The PDK used here is IHP SG13G2 with a modified .lib file: the timing, capacitance and power values were changed, while the .lef, .gds and wire RC files are unchanged. All results below are for the modified .lib, and differ from what the original PDK gives.

### config.mk
export PLATFORM = ihp-sg13g2
export DESIGN_NAME = alu_rr_arbiter
export DESIGN_NICKNAME = d
export VERILOG_FILES = /design/src/rtl/alu_rr_arbiter_pkg.sv /design/src/rtl/alu_32.sv /design/src/rtl/alu_rr_arbiter.sv
export SDC_FILE = /design/constraint.sdc
export NUM_CORES = 1
export LEC_CHECK = 0
export BUFFER_PORTS_ARGS = -buffer_cell sg13g2_buf_2
export CAP_MARGIN = 25
export CELL_PAD_IN_SITES_DETAIL_PLACEMENT = 0
export CELL_PAD_IN_SITES_GLOBAL_PLACEMENT = 1
export CORE_MARGIN = 20
export CORE_UTILIZATION = 44
export DETAILED_ROUTE_END_ITERATION = 10
export GPL_TIMING_DRIVEN = 0
export LIB_FILES = /design/modified/sg13g2_stdcell_typ_1p20V_25C.lib
export PLACE_DENSITY_LB_ADDON = 0.15
export SYNTH_ARGS = -nofsm -noshare
export SYNTH_HDL_FRONTEND = slang
export SYNTH_HIERARCHICAL = 1
export SYNTH_SLANG_ARGS = --single-unit
export TNS_END_PERCENT = 100
### constraint.sdc
create_clock -name clk -period 2.85 [get_ports clk]
set_input_delay 0.285 -clock clk [delete_from_list [all_inputs] [get_ports clk]]
set_output_delay 0.285 -clock clk [all_outputs]
set_load 0.005 [all_outputs]
### src/rtl/alu_rr_arbiter_pkg.sv
// rtl/alu_rr_arbiter_pkg.sv - ALU opcode type, opcode constants and legality check
package alu_rr_arbiter_pkg;

    typedef logic [3:0] alu_op_t;

    localparam alu_op_t ALU_ADD = 4'b0000;
    localparam alu_op_t ALU_SLL = 4'b0001;
    localparam alu_op_t ALU_XOR = 4'b0100;
    localparam alu_op_t ALU_SRL = 4'b0101;
    localparam alu_op_t ALU_OR  = 4'b0110;
    localparam alu_op_t ALU_AND = 4'b0111;
    localparam alu_op_t ALU_SUB = 4'b1000;
    localparam alu_op_t ALU_SRA = 4'b1101;

    // Shared with decode so both agree on which encodings are real ALU ops.
    function automatic logic is_legal_alu_op(input alu_op_t op);
        case (op)
            ALU_ADD, ALU_SUB, ALU_SLL, ALU_XOR,
            ALU_SRL, ALU_SRA, ALU_OR,  ALU_AND: return 1'b1;
            default:                            return 1'b0;
        endcase
    endfunction

endpackage

### src/rtl/alu_32.sv
// rtl/alu_32.sv - 32-bit combinational ALU
module alu_32
    import alu_rr_arbiter_pkg::*;
(
    input  alu_op_t     op,
    input  logic [31:0] a,
    input  logic [31:0] b,
    output logic [31:0] result
);

    logic [4:0] shamt;

    assign shamt = b[4:0];

    // Undefined opcodes yield zero so nothing downstream ever sees X.
    always_comb begin
        result = 32'h0;
        case (op)
            ALU_ADD: result = a + b;
            ALU_SUB: result = a - b;
            ALU_SLL: result = a << shamt;
            ALU_SRL: result = a >> shamt;
            ALU_SRA: result = $unsigned($signed(a) >>> shamt);
            ALU_XOR: result = a ^ b;
            ALU_OR:  result = a | b;
            ALU_AND: result = a & b;
            default: result = 32'h0;
        endcase
    end

endmodule

### src/rtl/alu_rr_arbiter.sv
// rtl/alu_rr_arbiter.sv - round-robin sharing of one ALU among NUM_REQ requesters
module alu_rr_arbiter
    import alu_rr_arbiter_pkg::*;
#(
    parameter int NUM_REQ = 4
)
(
    input  logic                  clk,
    input  logic                  rst,
    input  logic [NUM_REQ-1:0]    req_valid,
    output logic [NUM_REQ-1:0]    req_ready,
    input  logic [NUM_REQ*4-1:0]  req_op,
    input  logic [NUM_REQ*32-1:0] req_a,
    input  logic [NUM_REQ*32-1:0] req_b,
    output logic [NUM_REQ-1:0]    rsp_valid,
    input  logic [NUM_REQ-1:0]    rsp_ready,
    output logic [31:0]           rsp_result,
    output logic                  rsp_err,
    output logic                  busy
);

    localparam int PTR_W  = $clog2(NUM_REQ);
    localparam int PTR_W1 = PTR_W + 1;

    logic             s1_vld;
    alu_op_t          s1_op;
    logic [31:0]      s1_a;
    logic [31:0]      s1_b;
    logic [PTR_W-1:0] s1_id;
    logic             s1_err;

    logic             s2_vld;
    logic [31:0]      s2_result;
    logic             s2_err;
    logic [PTR_W-1:0] s2_id;

    logic [PTR_W-1:0]  rr_ptr;
    logic [PTR_W1-1:0] pick;
    logic              grant_found;
    logic [PTR_W-1:0]  grant_idx;
    logic              grant_ok;
    logic [PTR_W-1:0]  next_ptr;
    logic              s2_stall;
    logic              s1_stall;
    logic [31:0]       alu_result;

    // Rotate so rr_ptr sits at bit 0, take the lowest set bit, then rotate the index back.
    // Returns {found, index}.
    function automatic logic [PTR_W1-1:0] rr_pick(input logic [NUM_REQ-1:0] vld,
                                                  input logic [PTR_W-1:0]   ptr);
        logic [NUM_REQ-1:0] rot;
        logic               found;
        logic [PTR_W-1:0]   k;
        logic [PTR_W1-1:0]  sum;
        rot   = NUM_REQ'({vld, vld} >> ptr);
        found = 1'b0;
        k     = '0;
        for (int i = NUM_REQ - 1; i >= 0; i--) begin
            if (rot[i]) begin
                found = 1'b1;
                k     = PTR_W'(i);
            end
        end
        sum = {1'b0, ptr} + {1'b0, k};
        if (sum >= PTR_W1'(NUM_REQ)) begin
            sum = sum - PTR_W1'(NUM_REQ);
        end
        return {found, sum[PTR_W-1:0]};
    endfunction

    alu_32 u_alu (
        .op     (s1_op),
        .a      (s1_a),
        .b      (s1_b),
        .result (alu_result)
    );

    // Stall chain, grant selection and the one-hot accept vector.
    always_comb begin
        pick        = rr_pick(req_valid, rr_ptr);
        grant_found = pick[PTR_W];
        grant_idx   = pick[PTR_W-1:0];
        s2_stall    = s2_vld & ~rsp_ready[s2_id];
        s1_stall    = s1_vld & s2_stall;
        grant_ok    = grant_found & ~s1_stall & ~rst;
        next_ptr    = (grant_idx == PTR_W'(NUM_REQ - 1)) ? '0 : grant_idx + PTR_W'(1);
        s1_err      = ~is_legal_alu_op(s1_op);
        for (int i = 0; i < NUM_REQ; i++) begin
            req_ready[i] = grant_ok & (grant_idx == PTR_W'(i));
        end
    end

    // Response side is driven only from stage 2 and is all-zero when it is empty.
    always_comb begin
        for (int i = 0; i < NUM_REQ; i++) begin
            rsp_valid[i] = s2_vld & (s2_id == PTR_W'(i));
        end
        rsp_result = s2_vld ? s2_result : 32'h0;
        rsp_err    = s2_vld & s2_err;
        busy       = s1_vld | s2_vld;
    end

    // Two-stage pipeline plus rotating priority pointer.
    always_ff @(posedge clk or posedge rst) begin
        if (rst) begin
            s1_vld    <= 1'b0;
            s1_op     <= ALU_ADD;
            s1_a      <= 32'h0;
            s1_b      <= 32'h0;
            s1_id     <= '0;
            s2_vld    <= 1'b0;
            s2_result <= 32'h0;
            s2_err    <= 1'b0;
            s2_id     <= '0;
            rr_ptr    <= '0;
        end else begin
            if (!s1_stall) begin
                if (grant_ok) begin
                    s1_vld <= 1'b1;
                    s1_op  <= req_op[{grant_idx, 2'b00} +: 4];
                    s1_a   <= req_a[{grant_idx, 5'b00000} +: 32];
                    s1_b   <= req_b[{grant_idx, 5'b00000} +: 32];
                    s1_id  <= grant_idx;
                    rr_ptr <= next_ptr;
                end else begin
                    s1_vld <= 1'b0;
                end
            end
            if (!s2_stall) begin
                s2_vld <= s1_vld;
                if (s1_vld) begin
                    s2_result <= s1_err ? 32'h0 : alu_result;
                    s2_err    <= s1_err;
                    s2_id     <= s1_id;
                end
            end
        end
    end

endmodule

### ihp-sg13g2_excerpts/config.mk
# Excerpt of ihp-sg13g2/config.mk
# The design's config.mk overrides what is set with ?=.
export DONT_USE_CELLS += \
sg13g2_lgcp_1 \
sg13g2_sighold \
sg13g2_slgcp_1 \
sg13g2_dfrbp_2
export CORE_MARGIN ?= 17.5
export PLACE_DENSITY ?= 0.65
export MIN_ROUTING_LAYER    ?= Metal2
export MAX_ROUTING_LAYER    ?= Metal5
### ihp-sg13g2_excerpts/tech.lef
# Excerpt of ihp-sg13g2/lef/sg13g2_tech.lef
LAYER Metal2
  TYPE ROUTING ;
  DIRECTION VERTICAL ;
  PITCH 0.48 ;
  WIDTH 0.20 ;
END Metal2
LAYER Metal3
  TYPE ROUTING ;
  DIRECTION HORIZONTAL ;
  PITCH 0.42 ;
  WIDTH 0.20 ;
END Metal3
LAYER Metal4
  TYPE ROUTING ;
  DIRECTION VERTICAL ;
  PITCH 0.48 ;
  WIDTH 0.20 ;
END Metal4
LAYER Metal5
  TYPE ROUTING ;
  DIRECTION HORIZONTAL ;
  PITCH 0.42 ;
  WIDTH 0.20 ;
END Metal5
# Excerpt of ihp-sg13g2/lef/sg13g2_stdcell.lef
SITE CoreSite
  CLASS CORE ;
  SIZE 0.48 BY 3.78 ;
END CoreSite
### ihp-sg13g2_excerpts/setRC.tcl
# Excerpt of ihp-sg13g2/setRC.tcl
# Resistance in kohm and capacitance in pF, per um of wire. Final timing uses extracted values instead.
set_layer_rc -layer Metal2 -resistance 2.53519E-03 -capacitance 1.69121E-04
set_layer_rc -layer Metal3 -resistance 1.54329E-03 -capacitance 1.82832E-04
set_layer_rc -layer Metal4 -resistance 6.31424E-04 -capacitance 1.66454E-04
set_layer_rc -layer Metal5 -resistance 6.84051E-04 -capacitance 8.57431E-05
set_wire_rc -signal -resistance 2.07259E-03 -capacitance 1.73072E-04
set_wire_rc -clock -resistance 2.48603E-03 -capacitance 1.44812E-04
### ihp-sg13g2_excerpts/modified/cells.lib
/* Modified .lib (not the original IHP SG13G2 values) */
/* Excerpt of the modified library that the flow read. Cells: for some kinds of gate, the type with
   the most instances after synthesis of run 1. Some cells of the worst setup path after synthesis
   of run 1 are included. Delay tables are given for some arcs of that path, cut to the rows and
   columns near its slews and loads. Of an arc's conditions, only those that set its delay on the
   path are kept. The other tables are samples, cut to their first index points. Everything else is
   left out. */
/* /design/modified/sg13g2_stdcell_typ_1p20V_25C.lib (modified) */
library (sg13g2_stdcell_typ_1p20V_25C) {
  delay_model : table_lookup;
  capacitive_load_unit (1,pf);
  leakage_power_unit : "1pW";
  time_unit : "1ns";
  voltage_unit : "1V";
  input_threshold_pct_fall : 50;
  input_threshold_pct_rise : 50;
  nom_voltage : 1.2;
  output_threshold_pct_fall : 50;
  output_threshold_pct_rise : 50;
  slew_lower_threshold_pct_fall : 20;
  slew_lower_threshold_pct_rise : 20;
  slew_upper_threshold_pct_fall : 80;
  slew_upper_threshold_pct_rise : 80;
  power_lut_template (POWER_7x7ds1) {
    variable_1 : input_transition_time;
    variable_2 : total_output_net_capacitance;
  }
  lu_table_template (TIMING_DELAY_7x7ds1) {
    variable_1 : input_net_transition;
    variable_2 : total_output_net_capacitance;
  }
  power_lut_template (passive_POWER_7x1ds1) {
    variable_1 : input_transition_time;
  }
  cell (sg13g2_a21oi_2) {
    area : 14.5152;
    pin (Y) {
      direction : "output";
      function : "!((A1*A2)+B1)";
      max_capacitance : 0.6;
      timing () {
        related_pin : "A2";
        timing_sense : negative_unate;
        timing_type : combinational;
        cell_fall (TIMING_DELAY_7x7ds1) {
          index_1 ("0.0186, 0.0966");
          index_2 ("0.001, 0.0468");
          values ( \
            "0.0244351, 0.082755", \
            "0.0412203, 0.105187" \
          );
        }
      }
    }
    pin (A1) {
      direction : "input";
      capacitance : 0.00453417;
    }
    pin (A2) {
      direction : "input";
      capacitance : 0.00474262;
    }
    pin (B1) {
      direction : "input";
      capacitance : 0.00439929;
    }
  }
  cell (sg13g2_a22oi_1) {
    area : 10.8486;
    cell_leakage_power : 247.18;
    pin (Y) {
      direction : "output";
      function : "!((A1*A2)+(B1*B2))";
      max_capacitance : 0.3;
      internal_power () {
        related_pin : "B2";
        rise_power (POWER_7x7ds1) {
          index_1 ("0.0186, 0.0966, 0.174");
          index_2 ("0.001, 0.0234");
          values ( \
            "0.00346487, 0.00379205", \
            "0.0031103, 0.00348929", \
            "0.00318047, 0.0034633" \
          );
        }
      }
    }
    pin (A1) {
      direction : "input";
      capacitance : 0.00242082;
    }
    pin (A2) {
      direction : "input";
      capacitance : 0.00241464;
    }
    pin (B1) {
      direction : "input";
      capacitance : 0.00236954;
    }
    pin (B2) {
      direction : "input";
      capacitance : 0.002352;
    }
  }
  cell (sg13g2_and2_1) {
    area : 9.072;
    cell_leakage_power : 154.123;
    pin (X) {
      direction : "output";
      function : "(A*B)";
      max_capacitance : 0.3;
    }
    pin (A) {
      direction : "input";
      capacitance : 0.00261884;
    }
    pin (B) {
      direction : "input";
      capacitance : 0.0026122;
    }
  }
  cell (sg13g2_and4_1) {
    area : 14.5152;
    pin (X) {
      direction : "output";
      function : "(A*B*C*D)";
      max_capacitance : 0.3;
      timing () {
        related_pin : "C";
        timing_sense : positive_unate;
        timing_type : combinational;
        cell_rise (TIMING_DELAY_7x7ds1) {
          index_1 ("0.0966, 0.174");
          index_2 ("0.001, 0.0234");
          values ( \
            "0.116429, 0.175717", \
            "0.131748, 0.191851" \
          );
        }
      }
    }
    pin (A) {
      direction : "input";
      capacitance : 0.00244086;
    }
    pin (B) {
      direction : "input";
      capacitance : 0.00257066;
    }
    pin (C) {
      direction : "input";
      capacitance : 0.00256593;
    }
    pin (D) {
      direction : "input";
      capacitance : 0.00257412;
    }
  }
  cell (sg13g2_buf_1) {
    area : 7.2576;
    cell_leakage_power : 230.563;
    pin (X) {
      direction : "output";
      function : "A";
      max_capacitance : 0.3;
    }
    pin (A) {
      direction : "input";
      capacitance : 0.00228602;
    }
  }
  cell (sg13g2_buf_8) {
    area : 23.5872;
    pin (X) {
      direction : "output";
      function : "A";
      max_capacitance : 2.4;
      timing () {
        related_pin : "A";
        timing_sense : positive_unate;
        timing_type : combinational;
        cell_rise (TIMING_DELAY_7x7ds1) {
          index_1 ("0.0186, 0.0966, 0.174");
          index_2 ("0.001, 0.1872");
          values ( \
            "0.0581052, 0.133859", \
            "0.0974256, 0.174403", \
            "0.123007, 0.202026" \
          );
        }
      }
    }
    pin (A) {
      direction : "input";
      capacitance : 0.00865144;
    }
  }
  cell (sg13g2_dfrbpq_1) {
    area : 48.9888;
    cell_leakage_power : 740.248;
    pin (Q) {
      direction : "output";
      function : "IQ";
      max_capacitance : 0.3;
      timing () {
        related_pin : "CLK";
        timing_sense : non_unate;
        timing_type : rising_edge;
        cell_fall (TIMING_DELAY_7x7ds1) {
          index_1 ("0.0186, 0.0966");
          index_2 ("0.001, 0.0234, 0.039");
          values ( \
            "0.161999, 0.219574, 0.255918", \
            "0.201489, 0.259196, 0.295683" \
          );
        }
      }
    }
    pin (CLK) {
      direction : "input";
      capacitance : 0.00252041;
      internal_power () {
        rise_power (passive_POWER_7x1ds1) {
          index_1 ("0.0186, 0.0966");
          values ( \
            "0.0134771, 0.0130058" \
          );
        }
      }
    }
    pin (D) {
      direction : "input";
      capacitance : 0.00129185;
    }
    pin (RESET_B) {
      direction : "input";
      capacitance : 0.00462886;
    }
    ff (IQ,IQN) {
      clear : "RESET_B'";
      clocked_on : "CLK";
      next_state : "D";
    }
  }
  cell (sg13g2_inv_1) {
    area : 5.4432;
    cell_leakage_power : 118.446;
    pin (Y) {
      direction : "output";
      function : "!(A)";
      max_capacitance : 0.3;
      timing () {
        related_pin : "A";
        timing_sense : negative_unate;
        timing_type : combinational;
        cell_rise (TIMING_DELAY_7x7ds1) {
          index_1 ("0.0186, 0.0966");
          index_2 ("0.001, 0.0234, 0.039");
          values ( \
            "0.0217986, 0.0899907, 0.135825", \
            "0.0422234, 0.135022, 0.182683" \
          );
        }
      }
    }
    pin (A) {
      direction : "input";
      capacitance : 0.00243733;
    }
  }
  cell (sg13g2_mux2_1) {
    area : 18.144;
    cell_leakage_power : 312.851;
    pin (X) {
      direction : "output";
      function : "(!S*A0)+(S*A1)";
      max_capacitance : 0.3;
      timing () {
        related_pin : "S";
        timing_sense : negative_unate;
        timing_type : combinational;
        when : "(A0 * !A1)";
        cell_rise (TIMING_DELAY_7x7ds1) {
          index_1 ("0.0186, 0.0966");
          index_2 ("0.001, 0.0234, 0.039");
          values ( \
            "0.0797378, 0.127515, 0.157656", \
            "0.102715, 0.150564, 0.180715" \
          );
        }
      }
      internal_power () {
        related_pin : "S";
        rise_power (POWER_7x7ds1) {
          index_1 ("0.0186, 0.0966");
          index_2 ("0.001, 0.0234, 0.039");
          values ( \
            "0.0141598, 0.0147535, 0.0147964", \
            "0.0140173, 0.0145809, 0.014672" \
          );
        }
      }
    }
    pin (A0) {
      direction : "input";
      capacitance : 0.00222444;
    }
    pin (A1) {
      direction : "input";
      capacitance : 0.00230769;
    }
    pin (S) {
      direction : "input";
      capacitance : 0.00404025;
    }
  }
  cell (sg13g2_nand2_1) {
    area : 7.2576;
    cell_leakage_power : 138.93;
    pin (Y) {
      direction : "output";
      function : "!(A*B)";
      max_capacitance : 0.3;
    }
    pin (A) {
      direction : "input";
      capacitance : 0.00256848;
    }
    pin (B) {
      direction : "input";
      capacitance : 0.00265053;
    }
  }
  cell (sg13g2_nand3_1) {
    area : 9.072;
    pin (Y) {
      direction : "output";
      function : "!(A*B*C)";
      max_capacitance : 0.3;
      timing () {
        related_pin : "B";
        timing_sense : negative_unate;
        timing_type : combinational;
        cell_rise (TIMING_DELAY_7x7ds1) {
          index_1 ("0.0186, 0.0966, 0.174");
          index_2 ("0.001, 0.0234");
          values ( \
            "0.0212668, 0.0670286", \
            "0.0410738, 0.0982246", \
            "0.0519338, 0.123412" \
          );
        }
      }
    }
    pin (A) {
      direction : "input";
      capacitance : 0.002563;
    }
    pin (B) {
      direction : "input";
      capacitance : 0.00267845;
    }
    pin (C) {
      direction : "input";
      capacitance : 0.00265146;
    }
  }
  cell (sg13g2_nor2_1) {
    area : 7.2576;
    cell_leakage_power : 126.873;
    pin (Y) {
      direction : "output";
      function : "!(A+B)";
      max_capacitance : 0.3;
    }
    pin (A) {
      direction : "input";
      capacitance : 0.00215888;
    }
    pin (B) {
      direction : "input";
      capacitance : 0.00207253;
    }
  }
  cell (sg13g2_nor4_2) {
    area : 21.7728;
    pin (Y) {
      direction : "output";
      function : "!(A+B+C+D)";
      max_capacitance : 0.6;
      timing () {
        related_pin : "D";
        timing_sense : negative_unate;
        timing_type : combinational;
        cell_rise (TIMING_DELAY_7x7ds1) {
          index_1 ("0.0186, 0.0966");
          index_2 ("0.001, 0.0468");
          values ( \
            "0.0373595, 0.203948", \
            "0.0519223, 0.219319" \
          );
        }
      }
    }
    pin (A) {
      direction : "input";
      capacitance : 0.0040888;
    }
    pin (B) {
      direction : "input";
      capacitance : 0.00405918;
    }
    pin (C) {
      direction : "input";
      capacitance : 0.00402716;
    }
    pin (D) {
      direction : "input";
      capacitance : 0.00392912;
    }
  }
  cell (sg13g2_o21ai_1) {
    area : 9.072;
    cell_leakage_power : 287.473;
    pin (Y) {
      direction : "output";
      function : "!((A1+A2)*B1)";
      max_capacitance : 0.3;
      timing () {
        related_pin : "A2";
        timing_sense : negative_unate;
        timing_type : combinational;
        cell_rise (TIMING_DELAY_7x7ds1) {
          index_1 ("0.0186, 0.0966, 0.174");
          index_2 ("0.001, 0.0234");
          values ( \
            "0.0374296, 0.138473", \
            "0.0562543, 0.161275", \
            "0.0694669, 0.183549" \
          );
        }
      }
    }
    pin (A1) {
      direction : "input";
      capacitance : 0.0028321;
    }
    pin (A2) {
      direction : "input";
      capacitance : 0.0028061;
    }
    pin (B1) {
      direction : "input";
      capacitance : 0.00269609;
    }
  }
  cell (sg13g2_or2_1) {
    area : 9.072;
    cell_leakage_power : 212.556;
    pin (X) {
      direction : "output";
      function : "(A+B)";
      max_capacitance : 0.3;
    }
    pin (A) {
      direction : "input";
      capacitance : 0.00195031;
    }
    pin (B) {
      direction : "input";
      capacitance : 0.00181472;
    }
  }
  cell (sg13g2_or3_2) {
    area : 14.5152;
    pin (X) {
      direction : "output";
      function : "(A+B+C)";
      max_capacitance : 0.6;
      timing () {
        related_pin : "A";
        timing_sense : positive_unate;
        timing_type : combinational;
        cell_fall (TIMING_DELAY_7x7ds1) {
          index_1 ("0.0186, 0.0966");
          index_2 ("0.001, 0.0468, 0.078");
          values ( \
            "0.177134, 0.273295, 0.316669", \
            "0.206046, 0.302832, 0.346206" \
          );
        }
      }
    }
    pin (A) {
      direction : "input";
      capacitance : 0.0020427;
    }
    pin (B) {
      direction : "input";
      capacitance : 0.00199202;
    }
    pin (C) {
      direction : "input";
      capacitance : 0.0018934;
    }
  }
  cell (sg13g2_xnor2_1) {
    area : 14.5152;
    cell_leakage_power : 231.773;
    pin (Y) {
      direction : "output";
      function : "!(A^B)";
      max_capacitance : 0.3;
      timing () {
        related_pin : "B";
        timing_sense : non_unate;
        timing_type : combinational;
        cell_rise (TIMING_DELAY_7x7ds1) {
          index_1 ("0.0186, 0.0966");
          index_2 ("0.001, 0.0234, 0.039");
          values ( \
            "0.0325266, 0.124345, 0.186461", \
            "0.052053, 0.149194, 0.21151" \
          );
        }
      }
    }
    pin (A) {
      direction : "input";
      capacitance : 0.00489096;
    }
    pin (B) {
      direction : "input";
      capacitance : 0.00442683;
    }
  }
}
Results with the modified .lib:
## Cells and area after synthesis of run 1, for the excerpt's cell types

Instances and area:

| cell type | number | area (µm²) |
|---|---|---|
| nor2_1 | 211 | 1531.4 |
| nand2_1 | 201 | 1458.8 |
| o21ai_1 | 191 | 1732.8 |
| a22oi_1 | 183 | 1985.3 |
| buf_1 | 143 | 1037.8 |
| inv_1 | 112 | 609.6 |
| dfrbpq_1 | 109 | 5339.8 |
| mux2_1 | 107 | 1941.4 |
| xnor2_1 | 67 | 972.5 |
| nand3_1 | 67 | 607.8 |
| and2_1 | 64 | 580.6 |
| buf_8 | 31 | 731.2 |
| or2_1 | 16 | 145.2 |
| nor4_2 | 6 | 130.6 |
| and4_1 | 4 | 58.1 |
| a21oi_2 | 2 | 29.0 |
| or3_2 | 1 | 14.5 |
| other types (21) | 485 | 5637.3 |
| total | 2000 | 24543.7 |

## Slew, load and delay along the worst setup path after synthesis of run 1

Ideal clock, no wire load.

| start of the path | value |
|---|---|
| path type | flip-flop to flip-flop |
| clock arrival at the launching flip-flop | 0.0000 ns |

Arcs:

| cell type | pins | edges | input transition (ns) | load (pF) | arc delay (ns) | arrival at the output (ns) |
|---|---|---|---|---|---|---|
| dfrbpq_1 | CLK->Q | rise->fall | 0.0000 | 0.0109 | 0.1780 | 0.1780 |
| buf_8 | A->X | fall->fall | 0.0450 | 0.0258 | 0.0878 | 0.2658 |
| nor4_2 | B->Y | fall->rise | 0.0271 | 0.0088 | 0.0936 | 0.3594 |
| buf_8 | A->X | rise->rise | 0.0822 | 0.0268 | 0.1008 | 0.4602 |
| nand4_1 | A->Y | rise->fall | 0.0308 | 0.0077 | 0.0830 | 0.5432 |
| nor4_2 | D->Y | fall->rise | 0.0920 | 0.0121 | 0.0916 | 0.6348 |
| and4_1 | C->X | rise->rise | 0.1005 | 0.0073 | 0.1339 | 0.7687 |
| nand3_1 | C->Y | rise->fall | 0.0394 | 0.0090 | 0.0814 | 0.8501 |
| nor3_2 | C->Y | fall->rise | 0.0727 | 0.0069 | 0.0539 | 0.9040 |
| a21oi_2 | A2->Y | rise->fall | 0.0524 | 0.0131 | 0.0478 | 0.9518 |
| xnor2_1 | B->Y | fall->rise | 0.0365 | 0.0117 | 0.0816 | 1.0334 |
| or2_1 | B->X | rise->rise | 0.0891 | 0.0039 | 0.0971 | 1.1305 |
| buf_4 | A->X | rise->rise | 0.0317 | 0.0133 | 0.0915 | 1.2220 |
| nand3_1 | B->Y | rise->fall | 0.0326 | 0.0026 | 0.0487 | 1.2707 |
| nand3_1 | B->Y | fall->rise | 0.0456 | 0.0039 | 0.0345 | 1.3052 |
| buf_4 | A->X | rise->rise | 0.0272 | 0.0145 | 0.0900 | 1.3952 |
| nor4_2 | B->Y | rise->fall | 0.0336 | 0.0042 | 0.0232 | 1.4184 |
| or3_2 | A->X | fall->fall | 0.0196 | 0.0063 | 0.1887 | 1.6072 |
| mux2_1 | S->X | fall->rise | 0.0489 | 0.0021 | 0.0910 | 1.6982 |
| a21o_1 | A1->X | rise->rise | 0.0198 | 0.0026 | 0.0518 | 1.7500 |
| nand2_1 | A->Y | rise->fall | 0.0164 | 0.0026 | 0.0262 | 1.7762 |
| o21ai_1 | A2->Y | fall->rise | 0.0244 | 0.0013 | 0.0401 | 1.8163 |

| end of the path | value |
|---|---|
| arrival time | 1.8163 ns |
| required time | 2.7238 ns |
| setup slack | 0.9075 ns |

Results with the modified .lib:
==> impl_metrics.csv, run 1 <==
group,metric,value,unit
run_status,outcome,"finished, violations left",
timing,timing.final.crit_share,0.938,
setup_path,slowest_delay,220,ps
timing,hold_violations,0,
final_layout,layout_common_cells,"358 x buf_2, 319 x buf_1, 211 x nor2_1",
setup_path,r2r-start,"s1_op[0]",
synthesis,yosysSeqAreaShare,0.218,
floorplanning,core_area,0.0543,mm²
global_route,grt_max_degree,17,
cts,cts_buffers,17,
final_layout,syn_to_final_growth,21.0,%
final_layout,fin_cells,2533,
cts,cts_hold_buf,0,
timing,max_freq,374,MHz
power_and_ir_drop,p_leak,2380,nW
worst_hold_path,hold_class,"primary input to flop",
timing,relSlewSlack,0.827,
place,gp_congestion,0.650,
cts,cts_root_buffer,"buf_8",
global_route,gr-max-usage-layer,"Metal2",
timing,setup_viol,0,
setup_path,crit_chain,"buf_8 -> buf_2 -> or3_1 -> nor2_1 -> buf_4 -> buf_2 -> buf_2 -> buf_4 -> buf_2 -> buf_4 -> nor2_1 -> xnor2_1 -> buf_1 -> nand3_1 -> nand3_1 -> buf_4 -> nor4_2 -> or3_2 -> a221oi_1 -> a21o_1 -> nand2_1 -> o21ai_1",
final_layout,diodes,0,
global_route,metal3_usage,0.264,
final_layout,final_common_cell,"buf_2",
power_and_ir_drop,powerDensity,652,mW/mm²
timing,worst_pin_slew,434,ps
setup_path,crit_required,3050,ps
synthesis,synth_fp_nets,2282,
synthesis,synthCells,2000,
timing,drv_fanout,1,
final_layout,drive_gt1_frac,0.176,
setup_path,path_delay_family,"buffers and inverters",
synthesis,synth_warnings,4,
drt,vias,17800,
floorplanning,start_util,0.452,
cts,clockBufferDepth,2,
floorplanning,rows,61,
flow_run,maxCapViolCount,0,
timing,rsz0062_at_grt,"no",
cts,insertion_delay,320,ps
global_route,grt_pass1_vias,17400,
worst_hold_path,holdCritStartpoint,"req_a[60]",
global_route,use_metal2,0.336,
cts,clk_pin_slew,30,ps
final_layout,final_nets,2814,
setup_path,arrival,2870,ps
setup_path,crit_buf_inv,10,
timing,finalClockSkew,5.68,ps
floorplanning,nWellTaps,0,
setup_path,worstSetupPathType,"flop to flop",
global_route,grt_pass1_wl,132000,µm
setup_path,slowest_stage,"dfrbpq_1",
synthesis,dominantRegCellSynth,"dfrbpq_1",
drt,routed_wl,93500,µm
power_and_ir_drop,ir_worst_vdd,16.8,mV
timing,drv_slew,0,
timing,post-route-min-period,2670,ps
global_route,global_route.usage.metal4,0.0291,
drt,avgRoutedWirePerCell,36.9,µm
floorplanning,die_x,276,µm
drt,post-route-drc-count,0,
timing,worst_hold_slack,115,ps
global_route,overflow,0,
synthesis,syn_area,0.0246,mm²
run_status,violations,"max-fanout violations",
cts,cts_num_sinks,109,
global_route,grt_usage,0.155,
setup_path,critical_path.startpoint,"s1_op[0]",
cts,cts_tree,"built",
place,dp_hpwl,80300,µm
place,port_buffers,322,
drt,ant_nets,0,
floorplanning,die_area,0.0763,mm²
place,post-place-cells,2506,
drt,drtPass1Iterations,5,
setup_path,critPathMaxFanout,8,
final_layout,fin_util,0.546,
global_route,antenna_found_initial,0,
drt,drt_iter0_markers,1722,
synthesis,ys_ff_latch,109,
synthesis,syn_area_per_cell,12.3,µm²
cts,h-tree-depth,4,
drt,viasPerCell,7.02,
floorplanning,dieHeight,276,µm
timing,setup_tns,0,ps
setup_path,end_kind,"flop",
setup_path,start_kind,"flop",
floorplanning,ios,324,
synthesis,synth_cell_types,38,
[Yosys cell counts, drive strengths merged (21+ instances only)]
cell type / number / area share
xnor2: 67 / 0.040
buf: 216 / 0.096
mux2: 107 / 0.079
o21ai: 191 / 0.071
a21oi: 148 / 0.055
nand3: 67 / 0.025
dfrbpq: 109 / 0.22
inv: 114 / 0.025
a221oi: 97 / 0.057
nor2b: 34 / 0.013
nand2: 201 / 0.059
a21o: 21 / 0.011
nor4: 28 / 0.015
nor2: 212 / 0.063
and2: 64 / 0.024
xor2: 26 / 0.015
a22oi: 183 / 0.081
nor3: 44 / 0.017
[final cells by class]
class / instances / area [µm²]
Buffer: 216 / 2350
Fill cell: 3297 / 24600
Inverter: 114 / 624
Clock buffer: 20 / 777
Multi-Input combinational cell: 1561 / 16200
Timing Repair Buffer: 513 / 4360
Sequential cell: 109 / 5340
[worst paths after layout]
check,to,slack [ps],cells after the start
setup / recovery,s2_result[31],180,22
setup reg to reg,s2_result[31],180,22
max in group asynchronous,s1_b[3],1470,6
min in group asynchronous,s1_b[21],580,3
hold reg to reg,s2_result[0],260,2
hold / removal,s1_a[28],110,3
[registers in the layout, summed over array words and instances (netlist names)]
| register | count |
|---|---|
| s2_vld | 1 |
| s2_result | 32 |
| rr_ptr | 2 |
| s1_vld | 1 |
| s1_id | 2 |
| s1_b | 32 |
| s1_a | 32 |
| s2_err | 1 |
| s2_id | 2 |
| s1_op | 4 |
[kinds of logic after synthesis]
family	Yosys count	share of synthesized area
muxes	112	0.0869
xor gates and xnor gates	93	0.0550
and+or+nand+nor	716	0.245
AOI/OAI and AO/OA	640	0.275
DFF	109	0.218
buffers and inverters	330	0.121
[per-layer routing]
metal / up-vias / wire, µm
Metal4: 64 / 10700
Metal2: 8234 / 38400
Metal1: 8267 / -
Metal5: - / 656
Metal3: 1218 / 43800
[where the power goes]
part / switching (W) / internal [W]
Combinational: 0.00692 / 0.00664
Clock: 0.000493 / 0.00134
Sequential: 0.000380 / 0.00359
Total: 0.00779 / 0.0116
[worst register-to-register path: stages, from the launching register on]
cell,delay [ps]
dfrbpq_1,220
buf_8,110
buf_2,140
or3_1,190
nor2_1,50
buf_4,120
buf_2,150
buf_2,150
buf_4,150
buf_2,140
buf_4,180
nor2_1,40
xnor2_1,130
buf_1,110
nand3_1,60
nand3_1,40
buf_4,100
nor4_2,30
or3_2,190
a221oi_1,100
a21o_1,80
nand2_1,30
o21ai_1,40
[metrics by stage]
stage	power [W]	setup slack (ps)	area [µm²]
final	0.0194	176	29700
after global routing	0.0203	3.73	29700
after CTS	0.0189	6.77	29600
after detailed placement	0.0170	-309	28800
after global placement	0.0162	-303	27500
after floorplan	0.0128	523	24600
[repair_timing]
| item | in CTS | in global routing |
|---|---|---|
| resized for setup | 7 | 14 |
| pin swaps | 0 | 3 |
| setup buffers | 0 | 3 |
| setup endpoints to repair | 11 | 7 |
Power figures use the tool's default switching activity.
==> inputs of run 2 (changes only) <==
--- a/config.mk
+++ b/config.mk
@@ -5,12 +5,13 @@
 export SDC_FILE = /design/constraint.sdc
 export NUM_CORES = 1
 export LEC_CHECK = 0
+export ABC_AREA = 1
 export BUFFER_PORTS_ARGS = -buffer_cell sg13g2_buf_2
 export CAP_MARGIN = 25
 export CELL_PAD_IN_SITES_DETAIL_PLACEMENT = 0
 export CELL_PAD_IN_SITES_GLOBAL_PLACEMENT = 1
 export CORE_MARGIN = 20
-export CORE_UTILIZATION = 44
+export CORE_UTILIZATION = 43
 export DETAILED_ROUTE_END_ITERATION = 10
 export GPL_TIMING_DRIVEN = 0
 export LIB_FILES = /design/modified/sg13g2_stdcell_typ_1p20V_25C.lib
Results with the modified .lib:
==> impl_metrics.csv, run 2 <==
group,metric,value,unit
synthesis,synth_cell_types,37,
setup_path,r2r_slack,350,ps
timing,rsz0062_at_grt,"no",
synthesis,synthCells,2400,
synthesis,synth_fp_nets,2682,
worst_hold_path,hold_class,"primary input to flop",
place,port_buffers,323,
cts,clockBufferDepth,2,
drt,metal3_length,47400,µm
synthesis,syn_area,0.0257,mm²
synthesis,dominantRegCellSynth,"dfrbpq_1",
final_layout,diodes,0,
setup_path,end_kind,"flop",
timing,timing.final.crit_share,0.877,
global_route,grt_usage,0.160,
timing,setup_tns,0,ps
floorplanning,die_area,0.0810,mm²
setup_path,critPathMaxFanout,8,
timing,drv_slew,0,
cts,cts_setup_buffers,0,
setup_path,slowest_delay,210,ps
global_route,grt_pass1_wl,141000,µm
worst_hold_path,min_to,"s1_b[7]",
global_route,grt_pass1_vias,18200,
timing,max_freq,400,MHz
final_layout,num-fill-cells,3822,
final_layout,reg_top3,"s1_a x32, s1_b x32, s2_result x32",
setup_path,crit_path_frequent_cell,"nor2b_2",
drt,dr_wl_metal4,11100,µm
timing,drv_fanout,1,
flow_run,maxCapViolCount,0,
floorplanning,nWellTaps,0,
final_layout,syn_to_final_growth,18.8,%
drt,drt_iter0_markers,1618,
global_route,grt_max_degree,17,
drt,avgRoutedWirePerCell,34.6,µm
cts,cts_root_buffer,"buf_8",
synthesis,yosysSeqAreaShare,0.208,
synthesis,synth_warnings,4,
place,gp_congestion,0.672,
worst_hold_path,hold_depth,5,
synthesis,synth_top_area_cell,"dfrbpq_1",
cts,cts_buffers,17,
global_route,antenna_found_initial,0,
final_layout,layout_common_cells,"449 x nor2_1, 345 x buf_2, 313 x inv_1",
setup_path,slowest_stage,"dfrbpq_1",
setup_path,start_kind,"flop",
setup_path,reg2regPathDepth,34,
drt,vias,18600,
synthesis,ys_ff_latch,109,
cts,insertion_delay,320,ps
floorplanning,die_x,285,µm
timing,finalClockSkew,7.83,ps
cts,h-tree-depth,4,
cts,cts_tree,"built",
cts,cts.repair.resized,0,
setup_path,worstSetupPathType,"flop to flop",
synthesis,synth.most_common_cell,"nor2_1",
drt,ant_nets,0,
setup_path,arrival,2700,ps
run_status,violations,"max-fanout violations",
timing,relSlewSlack,0.858,
place,dp_hpwl,87500,µm
drt,dr.max_layer_used,"Metal5",
floorplanning,core_area,0.0591,mm²
timing,post-route-min-period,2500,ps
worst_hold_path,holdCritStartpoint,"req_b[7]",
drt,post-route-drc-count,0,
floorplanning,start_util,0.435,
setup_path,r2r-start,"s1_b[2]",
timing,hold_violations,0,
drt,drtPass1Iterations,5,
final_layout,final_common_cell,"nor2_1",
floorplanning,dieHeight,285,µm
cts,cts_hold_buf,0,
final_layout,drive_gt1_frac,0.201,
drt,routed_wl,100000,µm
setup_path,crit_required,3050,ps
floorplanning,rows,64,
timing,worst_pin_slew,355,ps
drt,viasPerCell,6.41,
timing,worst_hold_slack,150,ps
global_route,overflow,0,
drt,wl_metal2,40700,µm
cts,clk_pin_slew,30,ps
synthesis,netlist_top_cells_count,"449 x nor2_1, 313 x inv_1, 245 x nor3_1",
floorplanning,ios,324,
final_layout,final_nets,3180,
cts,cts_num_sinks,109,
timing,setup_viol,0,
synthesis,synth_top_cell_area_share,0.208,
synthesis,syn_area_per_cell,10.7,µm²
synthesis,synth.top_cells.by_area,"dfrbpq_1 21%, nor2_1 13%, nor3_1 8.6%, nor2b_1 8.0%, a21oi_1 7.8%",
setup_path,worst_r2r_endpoint,"s2_result[30]",
run_status,outcome,"finished, violations left",
run 2: cell types whose count changed after synthesis, moves of 76 or more:
cell and change:
a21oi_1 +76, a221oi_1 -77, a22oi_1 -136, inv_1 +201, mux2_1 -100, nor2_1 +238, nor2b_1 +193, nor3_1 +203
run 2: how the worst max path moves through the flow:
stage                         from       endpoint  slack [ps]  depth (start not counted)
after global routing      s1_op[3]  s2_result[30]         120                         37
after floorplan                rst      rr_ptr[0]         520                          1
after detailed placement   s1_b[2]  s2_result[30]         380                         34
final                      s1_b[2]  s2_result[30]         350                         34
after global placement         rst        s1_a[5]        -430                          2
after CTS                  s1_b[2]  s2_result[30]         360                         34
run 2: critical path: cells and delay by family (launching register included):
family / cells / cell delay, ps
buffers and inverters: 2 / 310
AOI/OAI and AO/OA: 2 / 70
DFF: 1 / 210
and+or+nand+nor: 29 / 1720
xor gates and xnor gates: 1 / 80
run 2: cell type report:
class	count	area (µm²)	area share
clock buffer	20	777	0.0254
multi-input combinational	1809	16600	0.542
buffer	153	1950	0.0639
timing repair buffer	479	4060	0.133
inverter	329	1870	0.0611
sequential	109	5340	0.175
run 2: metal layers:
layer | GRT usage | up-vias
Metal1 | - | 8822
Metal2 | 0.337 | 8516
Metal3 | 0.275 | 1121
Metal4 | 0.0311 | 121
Metal5 | 0.00365 | -
run 2: cell families (layout without fill, tap and decap cells):
group                     count (synthesis)  in the layout  synth area share
AOI/OAI and AO/OA                       457            457             0.174
xor gates and xnor gates                 33             33            0.0186
buffers and inverters                   482            981             0.148
DFF                                     109            109             0.208
muxes                                     7              7           0.00494
and+or+nand+nor                        1312           1312             0.446
run 2: metrics by stage:
stage           util  cells  instance area [µm²]  worst slack [ps]
6_report       0.517   2899                30600               351
5_1_grt        0.517   2899                30600               122
4_1_cts        0.517   2899                30600               364
3_5_place_dp   0.504   2879                29800               383
3_3_place_gp   0.485   2723                28700              -433
2_1_floorplan      -   2400                25700               523
Power of run 2 is left out: the tool's default activity adds up to more than one toggle a clock period on the data nets, which glitch-free logic cannot reach.
==> inputs of run 3 (changes only) <==
--- a/config.mk
+++ b/config.mk
@@ -8,10 +8,8 @@
 export ABC_AREA = 1
 export BUFFER_PORTS_ARGS = -buffer_cell sg13g2_buf_2
 export CAP_MARGIN = 25
-export CELL_PAD_IN_SITES_DETAIL_PLACEMENT = 0
-export CELL_PAD_IN_SITES_GLOBAL_PLACEMENT = 1
 export CORE_MARGIN = 20
-export CORE_UTILIZATION = 43
+export CORE_UTILIZATION = 45
 export DETAILED_ROUTE_END_ITERATION = 10
 export GPL_TIMING_DRIVEN = 0
 export LIB_FILES = /design/modified/sg13g2_stdcell_typ_1p20V_25C.lib
Results with the modified .lib:
==> impl_metrics.csv, run 3 (synthesis gave the netlist of run 2 again) <==
group,metric,value,unit
setup_path,crit_required,3050,ps
cts,cts_hold_buf,0,
final_layout,diodes,0,
timing,drv_slew,0,
cts,cts_num_sinks,109,
setup_path,reg2regPathDepth,37,
drt,drt_iter0_markers,1784,
timing,finalClockSkew,11.9,ps
cts,cts_buffers,17,
floorplanning,dieHeight,279,µm
final_layout,syn_to_final_growth,18.8,%
timing,relSlewSlack,0.859,
setup_path,slowest_stage,"buf_1",
global_route,grt_max_degree,17,
place,pre_cts_ws,460,ps
drt,ant_nets,0,
global_route,global_route.usage.metal4,0.0325,
drt,routed_wl,97800,µm
drt,vias,19100,
cts,cts_root_buffer,"buf_8",
final_layout,fin_cells,2898,
setup_path,start_kind,"flop",
worst_hold_path,hold_class,"primary input to flop",
run_status,outcome,"finished, violations left",
cts,clockBufferDepth,2,
final_layout,post-route-cell-area,0.0306,mm²
global_route,antenna_found_initial,0,
timing,setup_ws,396,ps
global_route,overflow,0,
timing,drv_fanout,1,
floorplanning,start_util,0.460,
setup_path,worst_r2r_endpoint,"s2_result[31]",
final_layout,reg_top3,"s1_a x32, s1_b x32, s2_result x32",
drt,avgRoutedWirePerCell,33.7,µm
cts,insertion_delay,330,ps
place,dp_hpwl,84500,µm
place,placed_cell_area,0.0298,mm²
run_status,violations,"max-fanout violations",
setup_path,crit_path_frequent_cell,"nor2b_2",
cts,h-tree-depth,4,
floorplanning,rows,62,
setup_path,end_kind,"flop",
timing,post-route-min-period,2450,ps
worst_hold_path,min_to,"s1_b[25]",
floorplanning,die_x,279,µm
floorplanning,nWellTaps,0,
flow_run,maxCapViolCount,0,
cts,cts_setup_buffers,0,
global_route,metal3_usage,0.272,
drt,viasPerCell,6.57,
setup_path,arrival,2650,ps
global_route,use_metal2,0.341,
drt,post-route-drc-count,0,
timing,hold_violations,0,
cts,cts_tree,"built",
timing,max_freq,407,MHz
timing,worst_pin_slew,354,ps
drt,drtPass1Iterations,5,
global_route,grt_usage,0.161,
floorplanning,ios,324,
setup_path,worstSetupPathType,"flop to flop",
global_route,gr-max-usage-layer,"Metal2",
floorplanning,core_area,0.0559,mm²
final_layout,final_nets,3179,
timing,rsz0062_at_grt,"no",
timing,timing.final.crit_share,0.861,
cts,clk_pin_slew,40,ps
floorplanning,die_area,0.0779,mm²
setup_path,critPathMaxFanout,8,
worst_hold_path,hold_depth,5,
setup_path,r2r-start,"s1_b[2]",
place,port_buffers,323,
final_layout,drive_gt1_frac,0.201,
final_layout,layout_common_cells,"449 x nor2_1, 345 x buf_2, 313 x inv_1",
global_route,grt_pass1_wl,137000,µm
final_layout,final_common_cell,"nor2_1",
cts,cts.repair.resized,0,
setup_path,r2r_slack,400,ps
place,post-place-cells,2878,
global_route,grt_pass1_vias,18100,
place,gp_congestion,0.726,
setup_path,slowest_delay,200,ps
worst_hold_path,holdCritStartpoint,"req_b[25]",
timing,setup_viol,0,
[run 3: cell types whose count changed in the layout (fill, tap and decap cells not counted), sizes merged]
| cell | previous run | this run |
|---|---|---|
| buf | 652 | 651 |
[run 3: critical path: cells and delay by family (launching register included)]
family                 cells  cell delay [ps]
buffers and inverters      3              390
AO/OA/AOI/OAI              3              130
flip-flops                 1              190
AND/OR/NAND/NOR           30             1480
XOR/XNOR                   1              120
[run 3: area by class of cell]
type	count	area (µm²)
multi-input cells	1809	16600
clock buffers	20	777
fillers	3470	25300
plain buffers	153	1950
repair buffers	478	4060
flip-flops and latches	109	5340
inverters	329	1870
[run 3: worst max-delay path by stage]
stage / end / slack, ps / start / cells past startpoint
after floorplan: rr_ptr[0] / 520 / rst / 1
after global placement: s1_b[5] / -360 / rst / 2
after detailed placement: s2_result[31] / 460 / s1_b[2] / 35
after CTS: s2_result[31] / 470 / s1_b[2] / 35
after global routing: s2_result[28] / 230 / s1_b[2] / 35
final: s2_result[31] / 400 / s1_b[2] / 37
[run 3: per-stage QoR]
stage | hold WS [ps] | utilization | TNS (ps)
after floorplan | 243 | - | 0
after global placement | 258 | 0.513 | -33490
after detailed placement | 260 | 0.533 | 0
after CTS | 107 | 0.547 | 0
after global routing | 120 | 0.547 | 0
final | 151 | 0.547 | 0
[run 3: layer usage]
layer / up-vias / wire [µm]
Metal1: 8842 / -
Metal4: 183 / 12000
Metal3: 1415 / 45100
Metal5: - / 1910
Metal2: 8611 / 38800
Power of run 3 is left out for the same reason.
